This run uses the ASAP7 PDK with modified .lib files. The gates' delay, capacitance and power values were changed, so the results differ from those of the original ASAP7. The other PDK files (.lef, .gds, wire RC) are unchanged.

### config.mk
export PLATFORM = asap7
export DESIGN_NAME = axi_rd_arbiter
export DESIGN_NICKNAME = d
export VERILOG_FILES = /design/src/rtl/axi_rd_arbiter.sv
export SDC_FILE = /design/constraint.sdc
export NUM_CORES = 1
export LEC_CHECK = 0
export BUFFER_PORTS_ARGS = -buffer_cell BUFx4_ASAP7_75t_R
export CORE_UTILIZATION = 41
export CORNER = WC
export CTS_CLUSTER_DIAMETER = 8
export DETAILED_ROUTE_END_ITERATION = 8
export GPL_TIMING_DRIVEN = 0
export PLACE_DENSITY = 0.78
export SYNTH_ARGS = -nofsm -noshare
export SYNTH_HDL_FRONTEND = slang
export SYNTH_SLANG_ARGS = --single-unit
export WC_NLDM_LIB_FILES = /design/modified/asap7sc7p5t_AO_RVT_SS_nldm_211120.lib /design/modified/asap7sc7p5t_INVBUF_RVT_SS_nldm_220122.lib /design/modified/asap7sc7p5t_OA_RVT_SS_nldm_211120.lib /design/modified/asap7sc7p5t_SIMPLE_RVT_SS_nldm_211120.lib /design/modified/asap7sc7p5t_SEQ_RVT_SS_nldm_220123.lib
### constraint.sdc
# times in ps, capacitances in fF
create_clock -name clk -period 350 [get_ports clk]
set_input_delay 0 -clock clk [delete_from_list [all_inputs] [get_ports clk]]
set_output_delay 0 -clock clk [all_outputs]
set_load 2 [all_outputs]
### src/rtl/axi_rd_arbiter.sv
`default_nettype none
// ============================================================================
// Module      : axi_rd_arbiter
// Description : Shares one AXI read channel between icache and dcache.
//               Serialises whole transactions (address issue plus full return
//               burst), routes beats to the granted cache and flags bursts
//               whose beat count disagrees with the requested length.
// Revision    : 1.0 - initial release
// ============================================================================
module axi_rd_arbiter #(
    parameter int FIXED_PRIO = 0
) (
    input  logic        clk,
    input  logic        rstn,
    // icache side
    input  logic        i_r_req,
    input  logic [31:0] i_r_addr,
    input  logic [2:0]  i_r_size,
    input  logic [7:0]  i_r_length,
    input  logic        i_r_data_ready,
    output logic        i_r_rdy,
    output logic        i_ret_valid,
    output logic        i_ret_last,
    output logic [31:0] i_r_data,
    // dcache side
    input  logic        d_r_req,
    input  logic [31:0] d_r_addr,
    input  logic [2:0]  d_r_size,
    input  logic [7:0]  d_r_length,
    input  logic        d_r_data_ready,
    output logic        d_r_rdy,
    output logic        d_ret_valid,
    output logic        d_ret_last,
    output logic [31:0] d_r_data,
    // AXI read address channel
    output logic        ar_valid,
    output logic [31:0] ar_addr,
    output logic [2:0]  ar_size,
    output logic [7:0]  ar_len,
    input  logic        ar_ready,
    // AXI read data channel
    input  logic        r_valid,
    input  logic        r_last,
    input  logic [31:0] r_data,
    output logic        r_ready,
    // status
    output logic        len_err
);

    localparam logic c_FIXED = (FIXED_PRIO != 0);

    typedef enum logic [1:0] {
        ST_IDLE = 2'd0,
        ST_AR   = 2'd1,
        ST_R    = 2'd2
    } state_t;

    state_t      r_state;
    state_t      w_state_nxt;
    logic        r_gnt;        // 1 = dcache owns the channel
    logic        r_last_gnt;   // owner of the most recently completed burst
    logic [7:0]  r_beat_cnt;
    logic [31:0] r_addr;
    logic [2:0]  r_size;
    logic [7:0]  r_len;

    logic        w_any_req;
    logic        w_pick_d;
    logic        w_r_ready;
    logic        w_beat_hs;

    assign w_any_req = i_r_req | d_r_req;
    // dcache wins when alone, under fixed priority, or when icache was served last
    assign w_pick_d  = d_r_req & (~i_r_req | c_FIXED | ~r_last_gnt);
    assign w_r_ready = r_gnt ? d_r_data_ready : i_r_data_ready;
    assign w_beat_hs = (r_state == ST_R) & r_valid & w_r_ready;

    // State register
    always_ff @(posedge clk) begin
        if (!rstn) begin
            r_state <= ST_IDLE;
        end else begin
            r_state <= w_state_nxt;
        end
    end

    // Grant decision, latched request fields and beat counter
    always_ff @(posedge clk) begin
        if (!rstn) begin
            r_gnt      <= 1'b0;
            r_last_gnt <= 1'b0;
            r_beat_cnt <= 8'd0;
            r_addr     <= 32'd0;
            r_size     <= 3'd0;
            r_len      <= 8'd0;
        end else begin
            if ((r_state == ST_IDLE) && w_any_req) begin
                r_gnt  <= w_pick_d;
                r_addr <= w_pick_d ? d_r_addr   : i_r_addr;
                r_size <= w_pick_d ? d_r_size   : i_r_size;
                r_len  <= w_pick_d ? d_r_length : i_r_length;
            end
            if ((r_state == ST_AR) && ar_ready) begin
                r_beat_cnt <= 8'd0;
            end
            if (w_beat_hs) begin
                r_beat_cnt <= r_beat_cnt + 8'd1;
                if (r_last) begin
                    r_last_gnt <= r_gnt;
                end
            end
        end
    end

    // Next state and outputs; every output is held low while rstn is asserted
    always_comb begin
        w_state_nxt = r_state;
        ar_valid    = 1'b0;
        ar_addr     = 32'd0;
        ar_size     = 3'd0;
        ar_len      = 8'd0;
        r_ready     = 1'b0;
        i_r_rdy     = 1'b0;
        i_ret_valid = 1'b0;
        i_ret_last  = 1'b0;
        i_r_data    = 32'd0;
        d_r_rdy     = 1'b0;
        d_ret_valid = 1'b0;
        d_ret_last  = 1'b0;
        d_r_data    = 32'd0;
        len_err     = 1'b0;
        if (rstn) begin
            case (r_state)
                ST_IDLE: begin
                    if (w_any_req) begin
                        w_state_nxt = ST_AR;
                    end
                end
                ST_AR: begin
                    ar_valid = 1'b1;
                    ar_addr  = r_addr;
                    ar_size  = r_size;
                    ar_len   = r_len;
                    if (ar_ready) begin
                        i_r_rdy     = ~r_gnt;
                        d_r_rdy     = r_gnt;
                        w_state_nxt = ST_R;
                    end
                end
                ST_R: begin
                    r_ready     = w_r_ready;
                    i_ret_valid = ~r_gnt & r_valid;
                    i_ret_last  = ~r_gnt & r_last;
                    d_ret_valid = r_gnt & r_valid;
                    d_ret_last  = r_gnt & r_last;
                    i_r_data    = r_data;
                    d_r_data    = r_data;
                    if (w_beat_hs && r_last) begin
                        w_state_nxt = ST_IDLE;
                        // count before this beat equals beats-minus-one for a correct burst
                        len_err     = (r_beat_cnt != r_len);
                    end
                end
                default: begin
                    w_state_nxt = ST_IDLE;
                end
            endcase
        end
    end

endmodule
`default_nettype wire

### asap7_excerpts/config.mk
# From asap7/config.mk (excerpt)
# The design's config.mk overrides what is set with ?=.
export DONT_USE_CELLS          = *x1p*_ASAP7* *xp*_ASAP7*
export DONT_USE_CELLS          += SDF* ICG*
export MIN_ROUTING_LAYER       ?= M2
export MIN_CLK_ROUTING_LAYER   ?= M4
export MAX_ROUTING_LAYER       ?= M7
### asap7_excerpts/tech.lef
# From asap7/lef/asap7_tech_1x_201209.lef (excerpt)
LAYER M1
  TYPE ROUTING ;
  DIRECTION VERTICAL ;
  PITCH 0.036 ;
  WIDTH 0.018 ;
END M1
LAYER M2
  TYPE ROUTING ;
  DIRECTION HORIZONTAL ;
  WIDTH 0.018 ;
  PITCH 0.045 0.036 ;
END M2
LAYER M3
  TYPE ROUTING ;
  DIRECTION VERTICAL ;
  PITCH 0.036 ;
  WIDTH 0.018 ;
END M3
LAYER M4
  TYPE ROUTING ;
  DIRECTION HORIZONTAL ;
  PITCH 0.048 ;
  WIDTH 0.024 ;
END M4
LAYER M5
  TYPE ROUTING ;
  DIRECTION VERTICAL ;
  PITCH 0.048 ;
  WIDTH 0.024 ;
END M5
LAYER M6
  TYPE ROUTING ;
  DIRECTION HORIZONTAL ;
  PITCH 0.064 ;
  WIDTH 0.032 ;
END M6
LAYER M7
  TYPE ROUTING ;
  DIRECTION VERTICAL ;
  PITCH 0.064 ;
  WIDTH 0.032 ;
  TYPE ROUTING ;
  DIRECTION VERTICAL ;
END M7
# From asap7/lef/asap7sc7p5t_28_R_1x_220121a.lef (excerpt)
SITE asap7sc7p5t
  CLASS CORE ;
  SIZE 0.054 BY 0.270 ;
END asap7sc7p5t
### asap7_excerpts/setRC.tcl
# From asap7/setRC.tcl (excerpt)
# Resistance in kohm and capacitance in fF, per um of wire. Final timing uses extracted values instead.
set_layer_rc -layer M2 -resistance 4.62311E-02 -capacitance 1.84542E-01
set_layer_rc -layer M3 -resistance 3.63251E-02 -capacitance 1.53955E-01
set_layer_rc -layer M4 -resistance 2.03083E-02 -capacitance 1.89434E-01
set_layer_rc -layer M5 -resistance 1.93005E-02 -capacitance 1.71593E-01
set_layer_rc -layer M6 -resistance 1.18619E-02 -capacitance 1.76146E-01
set_layer_rc -layer M7 -resistance 1.25311E-02 -capacitance 1.47030E-01
set_wire_rc -signal -resistance 3.23151E-02 -capacitance 1.73323E-01
set_wire_rc -clock -resistance 5.13971E-02 -capacitance 1.44549E-01
### asap7_excerpts/modified/cells.lib
/* modified .lib (not the original values) */
/* Excerpt of the modified library that the flow read. It holds, for a selection of cell families,
   the type with the most total area after synthesis of the first run. It also covers part of the
   worst setup path after synthesis of the first run. Delay tables are given for some arcs of that
   path, cut to the rows and columns near its slews and loads. The other tables are samples, cut to
   their first index points. Units and nominal conditions, the same in each file, are given once.
   Other cells, attributes and tables are omitted. */
/* /design/modified/asap7sc7p5t_AO_RVT_SS_nldm_211120.lib (modified) */
library (asap7sc7p5t_AO_RVT_SS_nldm_211120) {
  delay_model : table_lookup;
  capacitive_load_unit (1,ff);
  leakage_power_unit : "1pW";
  time_unit : "1ps";
  voltage_unit : "1V";
  input_threshold_pct_fall : 50;
  input_threshold_pct_rise : 50;
  nom_voltage : 0.63;
  output_threshold_pct_fall : 50;
  output_threshold_pct_rise : 50;
  slew_lower_threshold_pct_fall : 10;
  slew_lower_threshold_pct_rise : 10;
  slew_upper_threshold_pct_fall : 90;
  slew_upper_threshold_pct_rise : 90;
  lu_table_template (delay_template_7x7_x1) {
    variable_1 : input_net_transition;
    variable_2 : total_output_net_capacitance;
  }
  cell (AO21x1_ASAP7_75t_R) {
    area : 0.08748;
    leakage_power () {
      value : 1132.85;
    }
    pin (Y) {
      direction : output;
      function : "(A1 * A2) + (B)";
      timing () {
        related_pin : "A1";
        timing_sense : positive_unate;
        timing_type : combinational;
        cell_rise (delay_template_7x7_x1) {
          index_1 ("5, 10");
          index_2 ("0.72, 1.44");
          values ( \
            "16.1901, 19.6352", \
            "17.0186, 20.4657" \
          );
        }
      }
    }
    pin (A1) {
      direction : input;
      capacitance : 0.601972;
      rise_capacitance : 0.601972;
      fall_capacitance : 0.59326;
    }
    pin (A2) {
      direction : input;
      capacitance : 0.618055;
      rise_capacitance : 0.617776;
      fall_capacitance : 0.618055;
    }
    pin (B) {
      direction : input;
      capacitance : 0.619095;
      rise_capacitance : 0.614649;
      fall_capacitance : 0.619095;
    }
  }
}
/* /design/modified/asap7sc7p5t_INVBUF_RVT_SS_nldm_220122.lib (modified) */
library (asap7sc7p5t_INVBUF_RVT_SS_nldm_211120) {
  lu_table_template (delay_template_7x7_x1) {
    variable_1 : input_net_transition;
    variable_2 : total_output_net_capacitance;
  }
  cell (BUFx2_ASAP7_75t_R) {
    area : 0.0729;
    leakage_power () {
      value : 1829.32;
    }
    pin (Y) {
      direction : output;
      function : "A";
      timing () {
        related_pin : "A";
        timing_sense : positive_unate;
        timing_type : combinational;
        cell_rise (delay_template_7x7_x1) {
          index_1 ("5, 10, 20");
          index_2 ("1.44, 2.88");
          values ( \
            "20.0138, 24.3579", \
            "21.5694, 25.933", \
            "24.5155, 28.8397" \
          );
        }
      }
    }
    pin (A) {
      direction : input;
      capacitance : 0.612865;
      rise_capacitance : 0.612865;
      fall_capacitance : 0.612714;
    }
  }
  cell (INVx1_ASAP7_75t_R) {
    area : 0.04374;
    leakage_power () {
      value : 671.8;
    }
    pin (Y) {
      direction : output;
      function : "!A";
      timing () {
        related_pin : "A";
        timing_sense : negative_unate;
        timing_type : combinational;
        cell_rise (delay_template_7x7_x1) {
          index_1 ("5, 10");
          index_2 ("0.72, 1.44");
          values ( \
            "9.73731, 14.3308", \
            "11.4714, 16.0966" \
          );
        }
      }
    }
    pin (A) {
      direction : input;
      capacitance : 0.549828;
      rise_capacitance : 0.549828;
      fall_capacitance : 0.549206;
    }
  }
}
/* /design/modified/asap7sc7p5t_OA_RVT_SS_nldm_211120.lib (modified) */
library (asap7sc7p5t_OA_RVT_SS_nldm_211120) {
  lu_table_template (delay_template_7x7_x1) {
    variable_1 : input_net_transition;
    variable_2 : total_output_net_capacitance;
  }
  power_lut_template (power_template_7x7_x1) {
    variable_1 : input_transition_time;
    variable_2 : total_output_net_capacitance;
  }
  cell (OA211x2_ASAP7_75t_R) {
    area : 0.11664;
    leakage_power () {
      value : 1795.78;
    }
    pin (Y) {
      direction : output;
      function : "(A1 * B * C) + (A2 * B * C)";
      internal_power () {
        related_pin : "C";
        when : "(!A1 * A2 * B)";
        rise_power (power_template_7x7_x1) {
          index_1 ("5, 10, 20");
          index_2 ("1.44, 2.88");
          values ( \
            "0.187465, 0.192378", \
            "0.186584, 0.191511", \
            "0.185032, 0.19035" \
          );
        }
      }
    }
    pin (A1) {
      direction : input;
      capacitance : 0.529446;
      rise_capacitance : 0.526563;
      fall_capacitance : 0.529446;
    }
    pin (A2) {
      direction : input;
      capacitance : 0.563242;
      rise_capacitance : 0.563242;
      fall_capacitance : 0.562715;
    }
    pin (B) {
      direction : input;
      capacitance : 0.426982;
      rise_capacitance : 0.426982;
      fall_capacitance : 0.421124;
    }
    pin (C) {
      direction : input;
      capacitance : 0.438933;
      rise_capacitance : 0.438933;
      fall_capacitance : 0.430875;
    }
  }
  cell (OA21x2_ASAP7_75t_R) {
    area : 0.10206;
    pin (Y) {
      direction : output;
      function : "(A1 * B) + (A2 * B)";
      timing () {
        related_pin : "A1";
        timing_sense : positive_unate;
        timing_type : combinational;
        cell_fall (delay_template_7x7_x1) {
          index_1 ("5, 10, 20");
          index_2 ("1.44, 2.88");
          values ( \
            "30.1702, 34.5649", \
            "31.2019, 35.594", \
            "33.1068, 37.5119" \
          );
        }
      }
    }
    pin (A1) {
      direction : input;
      capacitance : 0.600216;
      rise_capacitance : 0.594747;
      fall_capacitance : 0.600216;
    }
    pin (A2) {
      direction : input;
      capacitance : 0.635221;
      rise_capacitance : 0.635221;
      fall_capacitance : 0.63431;
    }
    pin (B) {
      direction : input;
      capacitance : 0.621981;
      rise_capacitance : 0.621981;
      fall_capacitance : 0.61489;
    }
  }
}
/* /design/modified/asap7sc7p5t_SIMPLE_RVT_SS_nldm_211120.lib (modified) */
library (asap7sc7p5t_SIMPLE_RVT_SS_nldm_211120) {
  lu_table_template (delay_template_7x7_x1) {
    variable_1 : input_net_transition;
    variable_2 : total_output_net_capacitance;
  }
  power_lut_template (power_template_7x7_x1) {
    variable_1 : input_transition_time;
    variable_2 : total_output_net_capacitance;
  }
  cell (AND2x2_ASAP7_75t_R) {
    area : 0.08748;
    leakage_power () {
      value : 1445.41;
    }
    pin (Y) {
      direction : output;
      function : "(A * B)";
      internal_power () {
        related_pin : "B";
        rise_power (power_template_7x7_x1) {
          index_1 ("5, 10, 20");
          index_2 ("1.44, 2.88, 5.76");
          values ( \
            "0.106913, 0.111571, 0.115709", \
            "0.105605, 0.109955, 0.114206", \
            "0.102871, 0.1069, 0.110913" \
          );
        }
      }
    }
    pin (A) {
      direction : input;
      capacitance : 0.375897;
      rise_capacitance : 0.375897;
      fall_capacitance : 0.367209;
    }
    pin (B) {
      direction : input;
      capacitance : 0.411926;
      rise_capacitance : 0.411506;
      fall_capacitance : 0.411926;
    }
  }
  cell (AND3x1_ASAP7_75t_R) {
    area : 0.08748;
    pin (Y) {
      direction : output;
      function : "(A * B * C)";
      timing () {
        related_pin : "C";
        timing_sense : positive_unate;
        timing_type : combinational;
        cell_fall (delay_template_7x7_x1) {
          index_1 ("20, 40, 80");
          index_2 ("0.72, 1.44");
          values ( \
            "30.038, 34.4672", \
            "37.1542, 41.6171", \
            "46.8977, 51.6551" \
          );
        }
      }
    }
    pin (A) {
      direction : input;
      capacitance : 0.460881;
      rise_capacitance : 0.459519;
      fall_capacitance : 0.460881;
    }
    pin (B) {
      direction : input;
      capacitance : 0.429352;
      rise_capacitance : 0.429352;
      fall_capacitance : 0.421667;
    }
    pin (C) {
      direction : input;
      capacitance : 0.428688;
      rise_capacitance : 0.428688;
      fall_capacitance : 0.419518;
    }
  }
  cell (NAND2x1_ASAP7_75t_R) {
    area : 0.08748;
    leakage_power () {
      value : 785.323;
    }
    pin (Y) {
      direction : output;
      function : "(!A) + (!B)";
      timing () {
        related_pin : "A";
        timing_sense : negative_unate;
        timing_type : combinational;
        cell_rise (delay_template_7x7_x1) {
          index_1 ("5, 10");
          index_2 ("0.72, 1.44");
          values ( \
            "9.96349, 13.1228", \
            "11.0579, 14.2443" \
          );
        }
      }
    }
    pin (A) {
      direction : input;
      capacitance : 0.813911;
      rise_capacitance : 0.813911;
      fall_capacitance : 0.78533;
    }
    pin (B) {
      direction : input;
      capacitance : 0.813511;
      rise_capacitance : 0.81343;
      fall_capacitance : 0.813511;
    }
  }
  cell (NOR2x1_ASAP7_75t_R) {
    area : 0.08748;
    leakage_power () {
      value : 852.094;
    }
    pin (Y) {
      direction : output;
      function : "(!A * !B)";
      timing () {
        related_pin : "A";
        timing_sense : negative_unate;
        timing_type : combinational;
        cell_rise (delay_template_7x7_x1) {
          index_1 ("5, 10, 20");
          index_2 ("0.72, 1.44");
          values ( \
            "9.4824, 12.6445", \
            "10.5922, 13.7778", \
            "12.5135, 15.7228" \
          );
        }
      }
    }
    pin (A) {
      direction : input;
      capacitance : 1.19406;
      rise_capacitance : 1.15963;
      fall_capacitance : 1.19406;
    }
    pin (B) {
      direction : input;
      capacitance : 1.21368;
      rise_capacitance : 1.21368;
      fall_capacitance : 1.21149;
    }
  }
  cell (OR3x1_ASAP7_75t_R) {
    area : 0.08748;
    leakage_power () {
      value : 1430.07;
    }
    pin (Y) {
      direction : output;
      function : "(A) + (B) + (C)";
      timing () {
        related_pin : "A";
        timing_sense : positive_unate;
        timing_type : combinational;
        cell_fall (delay_template_7x7_x1) {
          index_1 ("40, 80");
          index_2 ("1.44, 2.88");
          values ( \
            "59.6872, 69.6154", \
            "70.555, 80.7079" \
          );
        }
      }
      timing () {
        related_pin : "C";
        timing_sense : positive_unate;
        timing_type : combinational;
        cell_fall (delay_template_7x7_x1) {
          index_1 ("10, 20, 40");
          index_2 ("1.44, 2.88, 5.76");
          values ( \
            "54.794, 64.7473, 81.7848", \
            "56.9919, 66.9231, 83.952", \
            "61.0235, 70.9209, 87.9916" \
          );
        }
      }
    }
    pin (A) {
      direction : input;
      capacitance : 0.499753;
      rise_capacitance : 0.499753;
      fall_capacitance : 0.499079;
    }
    pin (B) {
      direction : input;
      capacitance : 0.464922;
      rise_capacitance : 0.458921;
      fall_capacitance : 0.464922;
    }
    pin (C) {
      direction : input;
      capacitance : 0.465396;
      rise_capacitance : 0.457266;
      fall_capacitance : 0.465396;
    }
  }
  cell (OR5x1_ASAP7_75t_R) {
    area : 0.11664;
    pin (Y) {
      direction : output;
      function : "(A) + (B) + (C) + (D) + (E)";
      timing () {
        related_pin : "E";
        timing_sense : positive_unate;
        timing_type : combinational;
        cell_fall (delay_template_7x7_x1) {
          index_1 ("20, 40");
          index_2 ("1.44, 2.88, 5.76");
          values ( \
            "88.8742, 101.168, 121.046", \
            "92.2617, 104.588, 124.442" \
          );
        }
      }
    }
    pin (A) {
      direction : input;
      capacitance : 0.439583;
      rise_capacitance : 0.439583;
      fall_capacitance : 0.437688;
    }
    pin (B) {
      direction : input;
      capacitance : 0.395612;
      rise_capacitance : 0.389938;
      fall_capacitance : 0.395612;
    }
    pin (C) {
      direction : input;
      capacitance : 0.394207;
      rise_capacitance : 0.386819;
      fall_capacitance : 0.394207;
    }
    pin (D) {
      direction : input;
      capacitance : 0.395371;
      rise_capacitance : 0.38667;
      fall_capacitance : 0.395371;
    }
    pin (E) {
      direction : input;
      capacitance : 0.42922;
      rise_capacitance : 0.419618;
      fall_capacitance : 0.42922;
    }
  }
  cell (XOR2x2_ASAP7_75t_R) {
    area : 0.16038;
    leakage_power () {
      value : 3357.36;
    }
    pin (Y) {
      direction : output;
      function : "(A * !B) + (!A * B)";
      timing () {
        related_pin : "A";
        timing_sense : positive_unate;
        timing_type : combinational;
        when : "!B";
        cell_rise (delay_template_7x7_x1) {
          index_1 ("5, 10, 20");
          index_2 ("1.44, 2.88");
          values ( \
            "23.9735, 28.4046", \
            "25.0306, 29.4522", \
            "26.8516, 31.2731" \
          );
        }
      }
    }
    pin (A) {
      direction : input;
      capacitance : 0.89809;
      rise_capacitance : 0.830517;
      fall_capacitance : 0.89809;
    }
    pin (B) {
      direction : input;
      capacitance : 0.955225;
      rise_capacitance : 0.955225;
      fall_capacitance : 0.946741;
    }
  }
}
/* /design/modified/asap7sc7p5t_SEQ_RVT_SS_nldm_220123.lib (modified) */
library (asap7sc7p5t_SEQ_RVT_SS_nldm_220123) {
  lu_table_template (delay_template_7x7) {
    variable_1 : input_net_transition;
    variable_2 : total_output_net_capacitance;
  }
  power_lut_template (passive_power_template_7x1) {
    variable_1 : input_transition_time;
  }
  cell (DFFHQNx1_ASAP7_75t_R) {
    area : 0.2916;
    leakage_power () {
      value : 2235.25;
    }
    pin (QN) {
      direction : output;
      function : "IQN";
      timing () {
        related_pin : "CLK";
        timing_sense : non_unate;
        timing_type : rising_edge;
        cell_fall (delay_template_7x7) {
          index_1 ("5, 10, 20");
          index_2 ("1.44, 2.88");
          values ( \
            "84.9766, 99.3623", \
            "86.9661, 101.366", \
            "90.9468, 105.336" \
          );
        }
      }
    }
    pin (CLK) {
      direction : input;
      capacitance : 0.482369;
      rise_capacitance : 0.482292;
      fall_capacitance : 0.482369;
      internal_power () {
        when : "(!D * !QN)";
        fall_power (passive_power_template_7x1) {
          index_1 ("5, 10, 20");
          values ( \
            "0.32945, 0.327915, 0.324924" \
          );
        }
      }
    }
    pin (D) {
      direction : input;
      capacitance : 0.566704;
      rise_capacitance : 0.566704;
      fall_capacitance : 0.56015;
    }
    ff (IQN,IQNN) {
      clocked_on : "CLK";
      next_state : "!D";
    }
  }
}
Results with the modified .lib:
Cells and area after synthesis of the first run, for the excerpt's cell types
Cells by type: DFFHQNx1 (count 55, area of all instances 16.038 µm²); AND2x2 (count 78, area of all instances 6.823 µm²); OA211x2 (count 45, area of all instances 5.249 µm²); BUFx2 (count 65, area of all instances 4.738 µm²); AO21x1 (count 48, area of all instances 4.199 µm²); NOR2x1 (count 47, area of all instances 4.112 µm²); NAND2x1 (count 45, area of all instances 3.937 µm²); XOR2x2 (count 8, area of all instances 1.283 µm²); AND3x1 (count 13, area of all instances 1.137 µm²); OR3x1 (count 8, area of all instances 0.700 µm²); INVx1 (count 15, area of all instances 0.656 µm²); OA21x2 (count 4, area of all instances 0.408 µm²); OR5x1 (count 2, area of all instances 0.233 µm²); types not in the excerpt (11) (count 17, area of all instances 1.852 µm²); total (count 450, area of all instances 51.365 µm²).

Slew, load and delay along the worst setup path after synthesis of the first run
No wires, ideal clock.

Path kind: flip-flop to flip-flop. Clock arrival at the launching flip-flop: 0.0 ps.

Arc by arc: DFFHQNx1 (pins CLK -> QN, edge in and out rise -> fall, input transition 0.0 ps, fanout 5, output load 2.87 fF, cell delay 97.3 ps, output arrival 97.3 ps); OR3x1 (pins A -> Y, edge in and out fall -> fall, input transition 60.4 ps, fanout 4, output load 1.97 fF, cell delay 68.9 ps, output arrival 166.2 ps); OR3x1 (pins C -> Y, edge in and out fall -> fall, input transition 35.3 ps, fanout 3, output load 1.44 fF, cell delay 60.1 ps, output arrival 226.3 ps); OR5x1 (pins E -> Y, edge in and out fall -> fall, input transition 30.3 ps, fanout 3, output load 2.05 fF, cell delay 95.8 ps, output arrival 322.1 ps); AND3x1 (pins C -> Y, edge in and out fall -> fall, input transition 45.0 ps, fanout 1, output load 0.60 fF, cell delay 37.6 ps, output arrival 359.7 ps); OA21x2 (pins A1 -> Y, edge in and out fall -> fall, input transition 13.4 ps, fanout 1, output load 0.56 fF, cell delay 29.2 ps, output arrival 388.9 ps).

Arrival: 388.9 ps. Data required time: 340.5 ps. Path slack: -48.4 ps.

Results with the modified .lib:
==> results.md, run 1 <==
* Clock-pin slew reported for the worst setup and hold paths after clock tree synthesis at 38 ps
* CTS tree: done
* Wire length of the first global-routing pass at 2.809 mm
* Max transition margin at 0.7030
* Floorplan die width at 13.19 um
* Async set-reset flop share out of synthesis at 0
* Vertical die dimension at 13.19 um
* XOR/XNOR Fraction of Synth Area at 0.02498
* Most common cell in the synthesized netlist: AND2x2
* Vias per Instance at 6.390
* Cell Area, Synth at 51.37 sq um
* Detailed-routing wirelength on M2 at 692 um
* Final critical-path required period at 416.3 ps
* Remaining DRCs at 0
* Via count of the first global-routing pass at 5416
* Stage delay of the slowest cell on the critical path at 102 ps
* Worst Setup Path Type: reg2reg
* Area of the die at 174.0 sq um
* Pins Over Slew Limit at 0
* H-tree lvl count at 2
* Netlist cell types at 24
* Ys Warns at 1
* Synth cell count leaders: AND2x2 (78), BUFx2 (65), DFFHQNx1 (55)
* Path length in cells of the critical path at 6
* Leakage at 1846 nW
* Gr ovfl total at 0
* Chain of cells forming the critical path: BUFx3, OR3x1, OR3x1, OR5x1, AND3x1, OA21x2
* Buffer cell driving the clock tree root: BUFx4
* Initial DRC Count at 144
* Cells after synthesis at 450
* Initial standard-cell utilization of the core at 0.4171
* Worst Setup Start Kind: register
* Worst-case setup margin in the final layout at -66.29 ps
* Cells taking the most area after synthesis: DFFHQNx1 (31%), AND2x2 (13%), OA211x2 (10%)
* Final setup TNS at -3201 ps
* Count of vias placed by the detailed router at 5508
* Maximum Capacitance Violations at 0
* Clock insertion delay at the later pin of the skew report at 71 ps
* Worst Tran Pin Value at 95.03 ps
* Capturing point of the worst reg2reg path: r_beat_cnt[7]
* Total of endpoints with negative setup slack in the final report at 123
* Syn nets at 577
* Antenna diode count at 0
* Setup slack of the most critical reg-to-reg path at -66 ps
* Cell depth of the worst flop-to-flop path at 6
* Hold Fails Final Rpt at 0
* M3 WL post-DR at 905 um
* DPL Wire Length at 1.293 mm
* Layout area overhead at 94.75%
* End point of the critical path: r_beat_cnt[7]
* Final Wtd Congestion at 0.5605
* Max Clock Freq at 2402 MHz
* Worst clock skew at 5.274 ps
* Max FO, Critical Path at 3
* Sequential fraction of the synthesis area at 0.3122
* Total Routed Length at 1.895 mm
* IR Drop Worst-Case VDD at 2.870 mV
* Number of clock buffers inserted by TritonCTS at 5
* Prevailing post-synth register cell: DFFHQNx1
* Core Box Area at 123.1 sq um
* Worst path arrival time at 488 ps
* Post-layout net count at 907
* Most numerous cell on the critical path: OR3x1
* Crit. End Element: register
* Length of routed M4 wiring at 228 um
* Buffers plus inverters on the worst setup path at 1
* Share of the synthesized area in compound gates (AO/OA/AOI/OAI) at 0.2086
* Proportion of layout cells with a drive suffix above 1 at 0.7449
* Class of the tightest hold or removal check: in2reg
* Total power per unit cell area at 4754 mW/mm^2
* Violated checks: setup timing
* Syn avg cell area at 0.1141 sq um
* Worst slack at placement at -59.44 ps
* Run status: finished, violations left
* Number of input and output port buffers inserted at 242
* RR Startpoint: r_beat_cnt[0]
* Cell family contributing the most delay on the critical path: simple AND/OR/NAND/NOR gates
* Share of Yosys cell area claimed by the top area cell type at 0.3122
* Top-level port count at 243
* Count of clock tree sinks at 55
* CP Launch Point: r_beat_cnt[0]
* Detailed Routing Iterations Pass 1 at 3
* Tcrit/Tclk final at 1.189
* Count of state elements after synthesis at 55
* Post-route antenna net violation count at 0
* Final core utilization at 0.8123
* Final routed wire length divided by cell count at 2.198 um
* Required time reported for the critical path endpoint at 421 ps
* Worst hold margin at 3.414 ps
* Combinational family with the most area after synthesis: simple AND/OR/NAND/NOR gates
* Pin count of the biggest net entering global routing at 17
* Simple-gate share of the synthesized area at 0.3480
* Max stage delay cell, worst path: DFFHQNx1
* Worst-case clock buffer depth at 2
* Std-Cell Rows at 41
* Cell type with the highest aggregate area in the netlist: DFFHQNx1
* Highest metal layer with signal wires: M5
* Global-route total usage across every layer at 0.1242
* RSZ-0062 raised after global routing: yes
* Adder-Cell Fraction of Synth Area at 0
## kinds of logic (layout without fill, tap and decap cells)
kind of cell           after synthesis  after routing
AO/OA/AOI/OAI                      104            104
XOR/XNOR                             8              8
buffers and inverters               81            411
flip-flops                          55             55
AND/OR/NAND/NOR                    202            202
## placed cells by master (no fill, tap or decap), types with 10 or more instances in the layout
cell type,n
BUFx2,76
NOR2x2,43
BUFx6f,151
INVx1,13
OA211x2,45
AND2x4,32
AND3x1,12
DFFHQNx1,55
BUFx4,131
BUFx12f,10
BUFx3,18
NAND2x1,45
AND2x2,46
AO21x1,48
## worst reg2reg max path: stages, from the launching register on
cell,delay [ps]
DFFHQNx1,102
BUFx3,34
OR3x1,56
OR3x1,61
OR5x1,99
AND3x1,36
OA21x2,30
## routing by layer
metal	vias to the layer above	track usage
M1	2122	-
M2	2866	0.2675
M3	441	0.2490
M4	79	0.05944
M5	0	0.03163
M6	0	0
M7	-	0
## cell type report
type                       instances  area [sq um]
timing repair buffer             325         37.67
tap                               82         2.391
clock inverter                     1        0.3208
multi-input combinational        314         34.37
clock buffer                       6        0.6853
fill                             495         23.11
inverter                          16        0.8019
sequential                        55         16.04
buffer                            63         7.757
## power by group
part | total [mW] | leakage (nW) | internal (mW) | switching [mW]
Sequential | 0.150 | 109 | 0.127 | 0.0232
Combinational | 0.238 | 1720 | 0.148 | 0.0890
Clock | 0.0873 | 13.0 | 0.0378 | 0.0495
## sequential cells by signal, summed over array words and instances, names as in the netlist
name        flops
r_addr         32
r_beat_cnt      8
r_gnt           1
r_last_gnt      1
r_len           8
r_size          3
r_state         2
## worst min-delay path by stage
stage                          endpoint  cells after the start      startpoint  slack (ps)
after floorplan              r_state[0]                      1        ar_ready         -10
after global placement       r_state[0]                      2        ar_ready          22
after detailed placement     r_state[0]                      2        ar_ready          23
after CTS                 r_beat_cnt[0]                      4  d_r_data_ready           1
after global routing      r_beat_cnt[0]                      4  d_r_data_ready           4
final                     r_beat_cnt[0]                      4  d_r_data_ready           3
## per-stage QoR
stage                     power (mW)  cells  instance area [sq um]
after floorplan               0.2508    450                  51.37
after global placement        0.3185    774                  78.46
after detailed placement      0.3201    774                  78.46
after CTS                     0.4647    858                  97.69
after global routing          0.4889    862                  100.0
final                         0.4755    862                  100.0
## timing repair
item,4_1_cts,5_1_grt
gates cloned,8,0
hold buffers,52,0
resized for setup,402,60
setup buffers,17,8
hold endpoints to repair,46,0
setup endpoints to repair,138,165
pin swaps,27,36
Power figures use the tool's default switching activity.
==> run 2, diff against run 1 <==
clock period = 365 ps   (was 350 ps; I/O delays follow)
Results with the modified .lib:
==> results.md, run 2 (synthesis gave the netlist of run 1 again) <==
* Max FO, Critical Path at 3
* Worst-case setup margin in the final layout at -47.64 ps
* Antenna diode count at 0
* Worst-case clock buffer depth at 2
* Pin count of the biggest net entering global routing at 17
* Cell area after layout at 100.3 sq um
* Maximum Capacitance Violations at 0
* Total of endpoints with negative setup slack in the final report at 117
* Flip-flop count of the largest register, all copies and words added at 32
* Final routed wire length divided by cell count at 2.182 um
* Class of the tightest hold or removal check: in2reg
* Largest registers: r_addr: 32 flops, r_beat_cnt: 8 flops, r_len: 8 flops
* Required time reported for the critical path endpoint at 365 ps
* Commonest cells after routing, fill and taps aside: BUFx6f (152), BUFx4 (131), BUFx2 (84), DFFHQNx1 (55), AO21x1 (48)
* Cell family contributing the most delay on the critical path: simple AND/OR/NAND/NOR gates
* Initial DRC Count at 127
* Top-level port count at 243
* Total power per unit cell area at 4535 mW/mm^2
* Total power of the final layout at 454.7 uW
* Max transition margin at 0.7078
* Worst path arrival time at 413 ps
* CTS tree: done
* Std-Cell Rows at 41
* Wire length of the first global-routing pass at 2.828 mm
* Number of input and output port buffers inserted at 242
* Clock-pin slew reported for the worst setup and hold paths after clock tree synthesis at 39 ps
* Count of vias placed by the detailed router at 5510
* Detailed Routing Iterations Pass 1 at 4
* Proportion of layout cells with a drive suffix above 1 at 0.7458
* Layout area overhead at 95.20%
* Count of clock tree sinks at 55
* Violated checks: setup timing
* Final critical-path required period at 412.6 ps
* Post-route antenna net violation count at 0
* Setup slack of the most critical reg-to-reg path at -40 ps
* IR Drop Worst-Case VDD at 2.723 mV
* Clock insertion delay at the later pin of the skew report at 71 ps
* Stage delay of the slowest cell on the critical path at 111 ps
* RSZ-0062 raised after global routing: yes
* Worst Tran Pin Value at 93.50 ps
* Core Box Area at 123.1 sq um
* Pins Over Slew Limit at 0
* M3 WL post-DR at 901 um
* Vertical die dimension at 13.19 um
* DPL Wire Length at 1.293 mm
* Post-Place Cell Area at 78.46 sq um
* Post-Layout Cell Count at 865
* Cells after DPL at 774
* Register name with the most flops: r_addr
* Most common cell after layout, fill and taps aside: BUFx6f
* Area of the die at 174.0 sq um
* Worst hold margin at 0.3091 ps
* Vias per Instance at 6.370
* Floorplan die width at 13.19 um
* Number of clock buffers inserted by TritonCTS at 5
* H-tree lvl count at 2
* Hold Fails Final Rpt at 0
* Via count of the first global-routing pass at 5478
* Final Wtd Congestion at 0.5605
* Tcrit/Tclk final at 1.131
* Buffers plus inverters on the worst setup path at 1
* Initial standard-cell utilization of the core at 0.4171
* Run status: finished, violations left
* Leakage at 1854 nW
* Buffer cell driving the clock tree root: BUFx4
* Detailed-routing wirelength on M2 at 669 um
* Post-layout net count at 910
* Global-route total usage across every layer at 0.1253
* Max Clock Freq at 2423 MHz
* Gr ovfl total at 0
* Length of routed M4 wiring at 247 um
* Remaining DRCs at 0
* Max stage delay cell, worst path: DFFHQNx1
* Total Routed Length at 1.887 mm
* Chain of cells forming the critical path: XOR2x2, OR4x1, OR5x1, AND4x1, BUFx5
* Worst clock skew at 5.088 ps
* Worst Setup Start Kind: register
* Worst Setup Path Type: reg2out
* Crit. End Element: output pin
## run 2: changes by cell type in the layout (fill, tap and decap cells not counted), sizes merged
cell	previous run	this run
BUF	394	397
## run 2: through the flow
stage                     setup WS, ps    util  TNS [ps]
after floorplan                 -28.00       -    -53.46
after global placement          -42.10  0.6371    -81.43
after detailed placement        -44.44  0.6371    -90.94
after CTS                       -49.38  0.7859     -1519
after global routing            -57.22  0.8142     -3357
final                           -47.64  0.8142     -2203
## run 2: layout make-up
class / count / area [sq um]
Timing Repair Buffer: 327 / 37.81
Multi-Input combinational cell: 314 / 34.37
Fill cell: 464 / 22.88
Sequential cell: 55 / 16.04
Buffer: 64 / 7.859
Tap cell: 82 / 2.391
Inverter: 16 / 0.8019
Clock buffer: 6 / 0.6853
Clock inverter: 1 / 0.3208
## run 2: report_power, final
group | total (mW) | switching, mW | internal, mW | leakage (nW)
Clock | 0.0840 | 0.0478 | 0.0362 | 13.0
Combinational | 0.227 | 0.0854 | 0.140 | 1730
Sequential | 0.144 | 0.0221 | 0.121 | 109
## run 2: per-layer routing
layer / vias to the layer above / share of wire / global-route usage
M5: 0 / 0.037 / 0.03116
M7: - / 0 / 0
M1: 2128 / - / -
M3: 446 / 0.48 / 0.2521
M4: 77 / 0.13 / 0.06418
M2: 2859 / 0.35 / 0.2657
M6: 0 / 0 / 0
## run 2: repair_timing
action,CTS,global route
resized for setup,372,76
hold buffers,52,0
pin swaps,25,27
setup buffers,16,12
setup endpoints to repair,125,140
endpoints found under the hold margin,46,0
cloned,8,0
## run 2: worst paths after layout
check            startpoint            end  cells past startpoint
min          d_r_data_ready  r_beat_cnt[0]                      4
min reg2reg   r_beat_cnt[6]  r_beat_cnt[6]                      2
max           r_beat_cnt[2]        len_err                      5
max reg2reg   r_beat_cnt[0]  r_beat_cnt[7]                      5
## run 2: tightest hold or removal path: stages
cell	delay [ps]
BUFx4	23
AOI21x1	20
OA21x2	35
AO21x1	21
==> run 3, diff against run 2 <==
CELL_PAD_IN_SITES_DETAIL_PLACEMENT = 0   (was not set)
CELL_PAD_IN_SITES_GLOBAL_PLACEMENT = 1   (was not set)
CORE_UTILIZATION = 29   (was 41)
PLACE_DENSITY = not set   (was 0.78)
PLACE_DENSITY_LB_ADDON = 0.1   (was not set)
Results with the modified .lib:
==> results.md, run 3 (synthesis gave the netlist of run 1 again) <==
* Run status: finished, violations left
* Violated checks: setup timing
* Leakage at 1827 nW
* RR Startpoint: r_beat_cnt[0]
* Clock insertion delay at the later pin of the skew report at 72 ps
* Max Clock Freq at 2405 MHz
* Flip-flop count of the largest register, all copies and words added at 32
* Setup slack of the most critical reg-to-reg path at -47 ps
* Worst slack at placement at -48.62 ps
* Tcrit/Tclk final at 1.139
* Antenna diode count at 0
* Clock-pin slew reported for the worst setup and hold paths after clock tree synthesis at 41 ps
* Most common cell after layout, fill and taps aside: BUFx6f
* Final setup TNS at -2599 ps
* IR Drop Worst-Case VDD at 1.983 mV
* Total of endpoints with negative setup slack in the final report at 106
* Worst Setup Path Type: reg2out
* Initial standard-cell utilization of the core at 0.2996
* CTS tree: done
* Number of clock buffers inserted by TritonCTS at 5
* H-tree lvl count at 2
* Final core utilization at 0.5844
* Buffer cell driving the clock tree root: BUFx4
* End point of the critical path: len_err
* Total power per unit cell area at 4629 mW/mm^2
* Post-Place Cell Area at 78.86 sq um
* Max FO, Critical Path at 4
* Maximum Capacitance Violations at 0
* RSZ-0062 raised after global routing: yes
* Vias per Instance at 5.881
* Number of filler instances in the final layout at 859
* Required time reported for the critical path endpoint at 365 ps
* Worst-case setup margin in the final layout at -50.80 ps
* Floorplan die width at 15.31 um
* Class of the tightest hold or removal check: in2reg
* Final routed wire length divided by cell count at 2.047 um
* Initial DRC Count at 86
* Worst path arrival time at 416 ps
* Proportion of layout cells with a drive suffix above 1 at 0.7478
* Post-layout net count at 911
* Pin count of the biggest net entering global routing at 17
* Count of clock tree sinks at 55
* Layout area overhead at 95.06%
* Detailed Routing Iterations Pass 1 at 3
* Final critical-path required period at 415.8 ps
* Worst Tran Pin Value at 99.12 ps
* Final Wtd Congestion at 0.5490
* Pins Over Slew Limit at 0
* Number of input and output port buffers inserted at 242
* Cell area after layout at 100.2 sq um
* Cell depth of the worst flop-to-flop path at 5
* Remaining DRCs at 0
* Worst clock skew at 4.868 ps
* Via count of the first global-routing pass at 5284
* Commonest cells after routing, fill and taps aside: BUFx6f (137), BUFx4 (132), BUFx2 (84), DFFHQNx1 (55), AO21x1 (48)
* Top-level port count at 243
* Std-Cell Rows at 48
* Core Box Area at 171.5 sq um
* Area of the die at 234.3 sq um
* Gr ovfl total at 0
* Hold Fails Final Rpt at 0
* Crit. End Element: output pin
* Global-route total usage across every layer at 0.09097
* Largest registers: r_addr: 32 flops, r_beat_cnt: 8 flops, r_len: 8 flops
* Worst-case clock buffer depth at 2
* Max transition margin at 0.6902
* Vertical die dimension at 15.31 um
* CP Launch Point: r_beat_cnt[0]
* Worst Setup Start Kind: register
* Total power of the final layout at 463.8 uW
* Total Routed Length at 1.803 mm
* Post-route antenna net violation count at 0
* Register name with the most flops: r_addr
* DPL Wire Length at 1.334 mm
* Capturing point of the worst reg2reg path: r_beat_cnt[7]
* Count of vias placed by the detailed router at 5181
* Wire length of the first global-routing pass at 2.692 mm
==> run 3: cell types whose count changed in the layout (fill, tap and decap cells not counted) <==
cell / delta
BUFx6f: -15
BUFx3: +14
BUFx12f: +2
BUFx4: +1
BUFx5: -1
BUFx8: +1
CKINVDCx5p33: -1
INVx1: -1
INVx2: +1
INVx5: +1
==> run 3: metal layers <==
metal | global-route usage | wire [um] | up-vias | share of wire
M3 | 0.1808 | 800 | 321 | 0.44
M5 | 0.02616 | 80 | 0 | 0.044
M7 | 0 | 0 | - | 0
M4 | 0.04241 | 225 | 88 | 0.12
M1 | - | - | 2131 | -
M6 | 0 | 0 | 0 | 0
M2 | 0.1943 | 697 | 2641 | 0.39
==> run 3: power by group <==
part,leakage [nW],switching [mW],internal (mW)
clock,16.1,0.0488,0.0448
sequential,109,0.0225,0.121
combinational,1700,0.0835,0.141
total,1830,0.155,0.307
==> run 3: worst min path at each step <==
stage | from | cells after the start | slack [ps] | to
2_1_floorplan | ar_ready | 1 | -10 | r_state[0]
3_3_place_gp | ar_ready | 2 | 22 | r_state[0]
3_5_place_dp | ar_ready | 2 | 23 | r_state[0]
4_1_cts | i_r_addr[1] | 4 | 4 | r_addr[1]
5_1_grt | i_r_addr[2] | 4 | 3 | r_addr[2]
6_report | i_r_addr[2] | 4 | 6 | r_addr[2]
==> run 3: metrics by stage <==
step | instances | hold slack, ps
after floorplan | 450 | -10.32
after global placement | 788 | 21.79
after detailed placement | 788 | 22.78
after CTS | 874 | 4.420
after global routing | 881 | 2.615
final | 881 | 5.623
==> run 3: worst max-delay path: stages, from the launching register on <==
cell and delay [ps]:
DFFHQNx1 115, XOR2x2 40, OR4x1 61, OR5x1 66, AND4x1 36, BUFx4f 26
==> run 3: what timing repair did <==
item,CTS,global route
gates cloned,7,0
hold buffers,54,0
hold endpoints to repair,47,0
setup buffers,17,12
resized for setup,399,42
endpoints found under the setup margin,136,140
pin swaps,22,18
==> run 3: final cells by class <==
cell class	count	area [sq um]	area share
Tap cell	96	2.799	0.02794
Inverter	16	0.8165	0.008149
Buffer	63	6.663	0.06650
Timing Repair Buffer	329	38.55	0.3847
Clock inverter	1	0.1021	0.001019
Multi-Input combinational cell	314	34.37	0.3430
Sequential cell	55	16.04	0.1601
Clock buffer	7	0.8602	0.008586
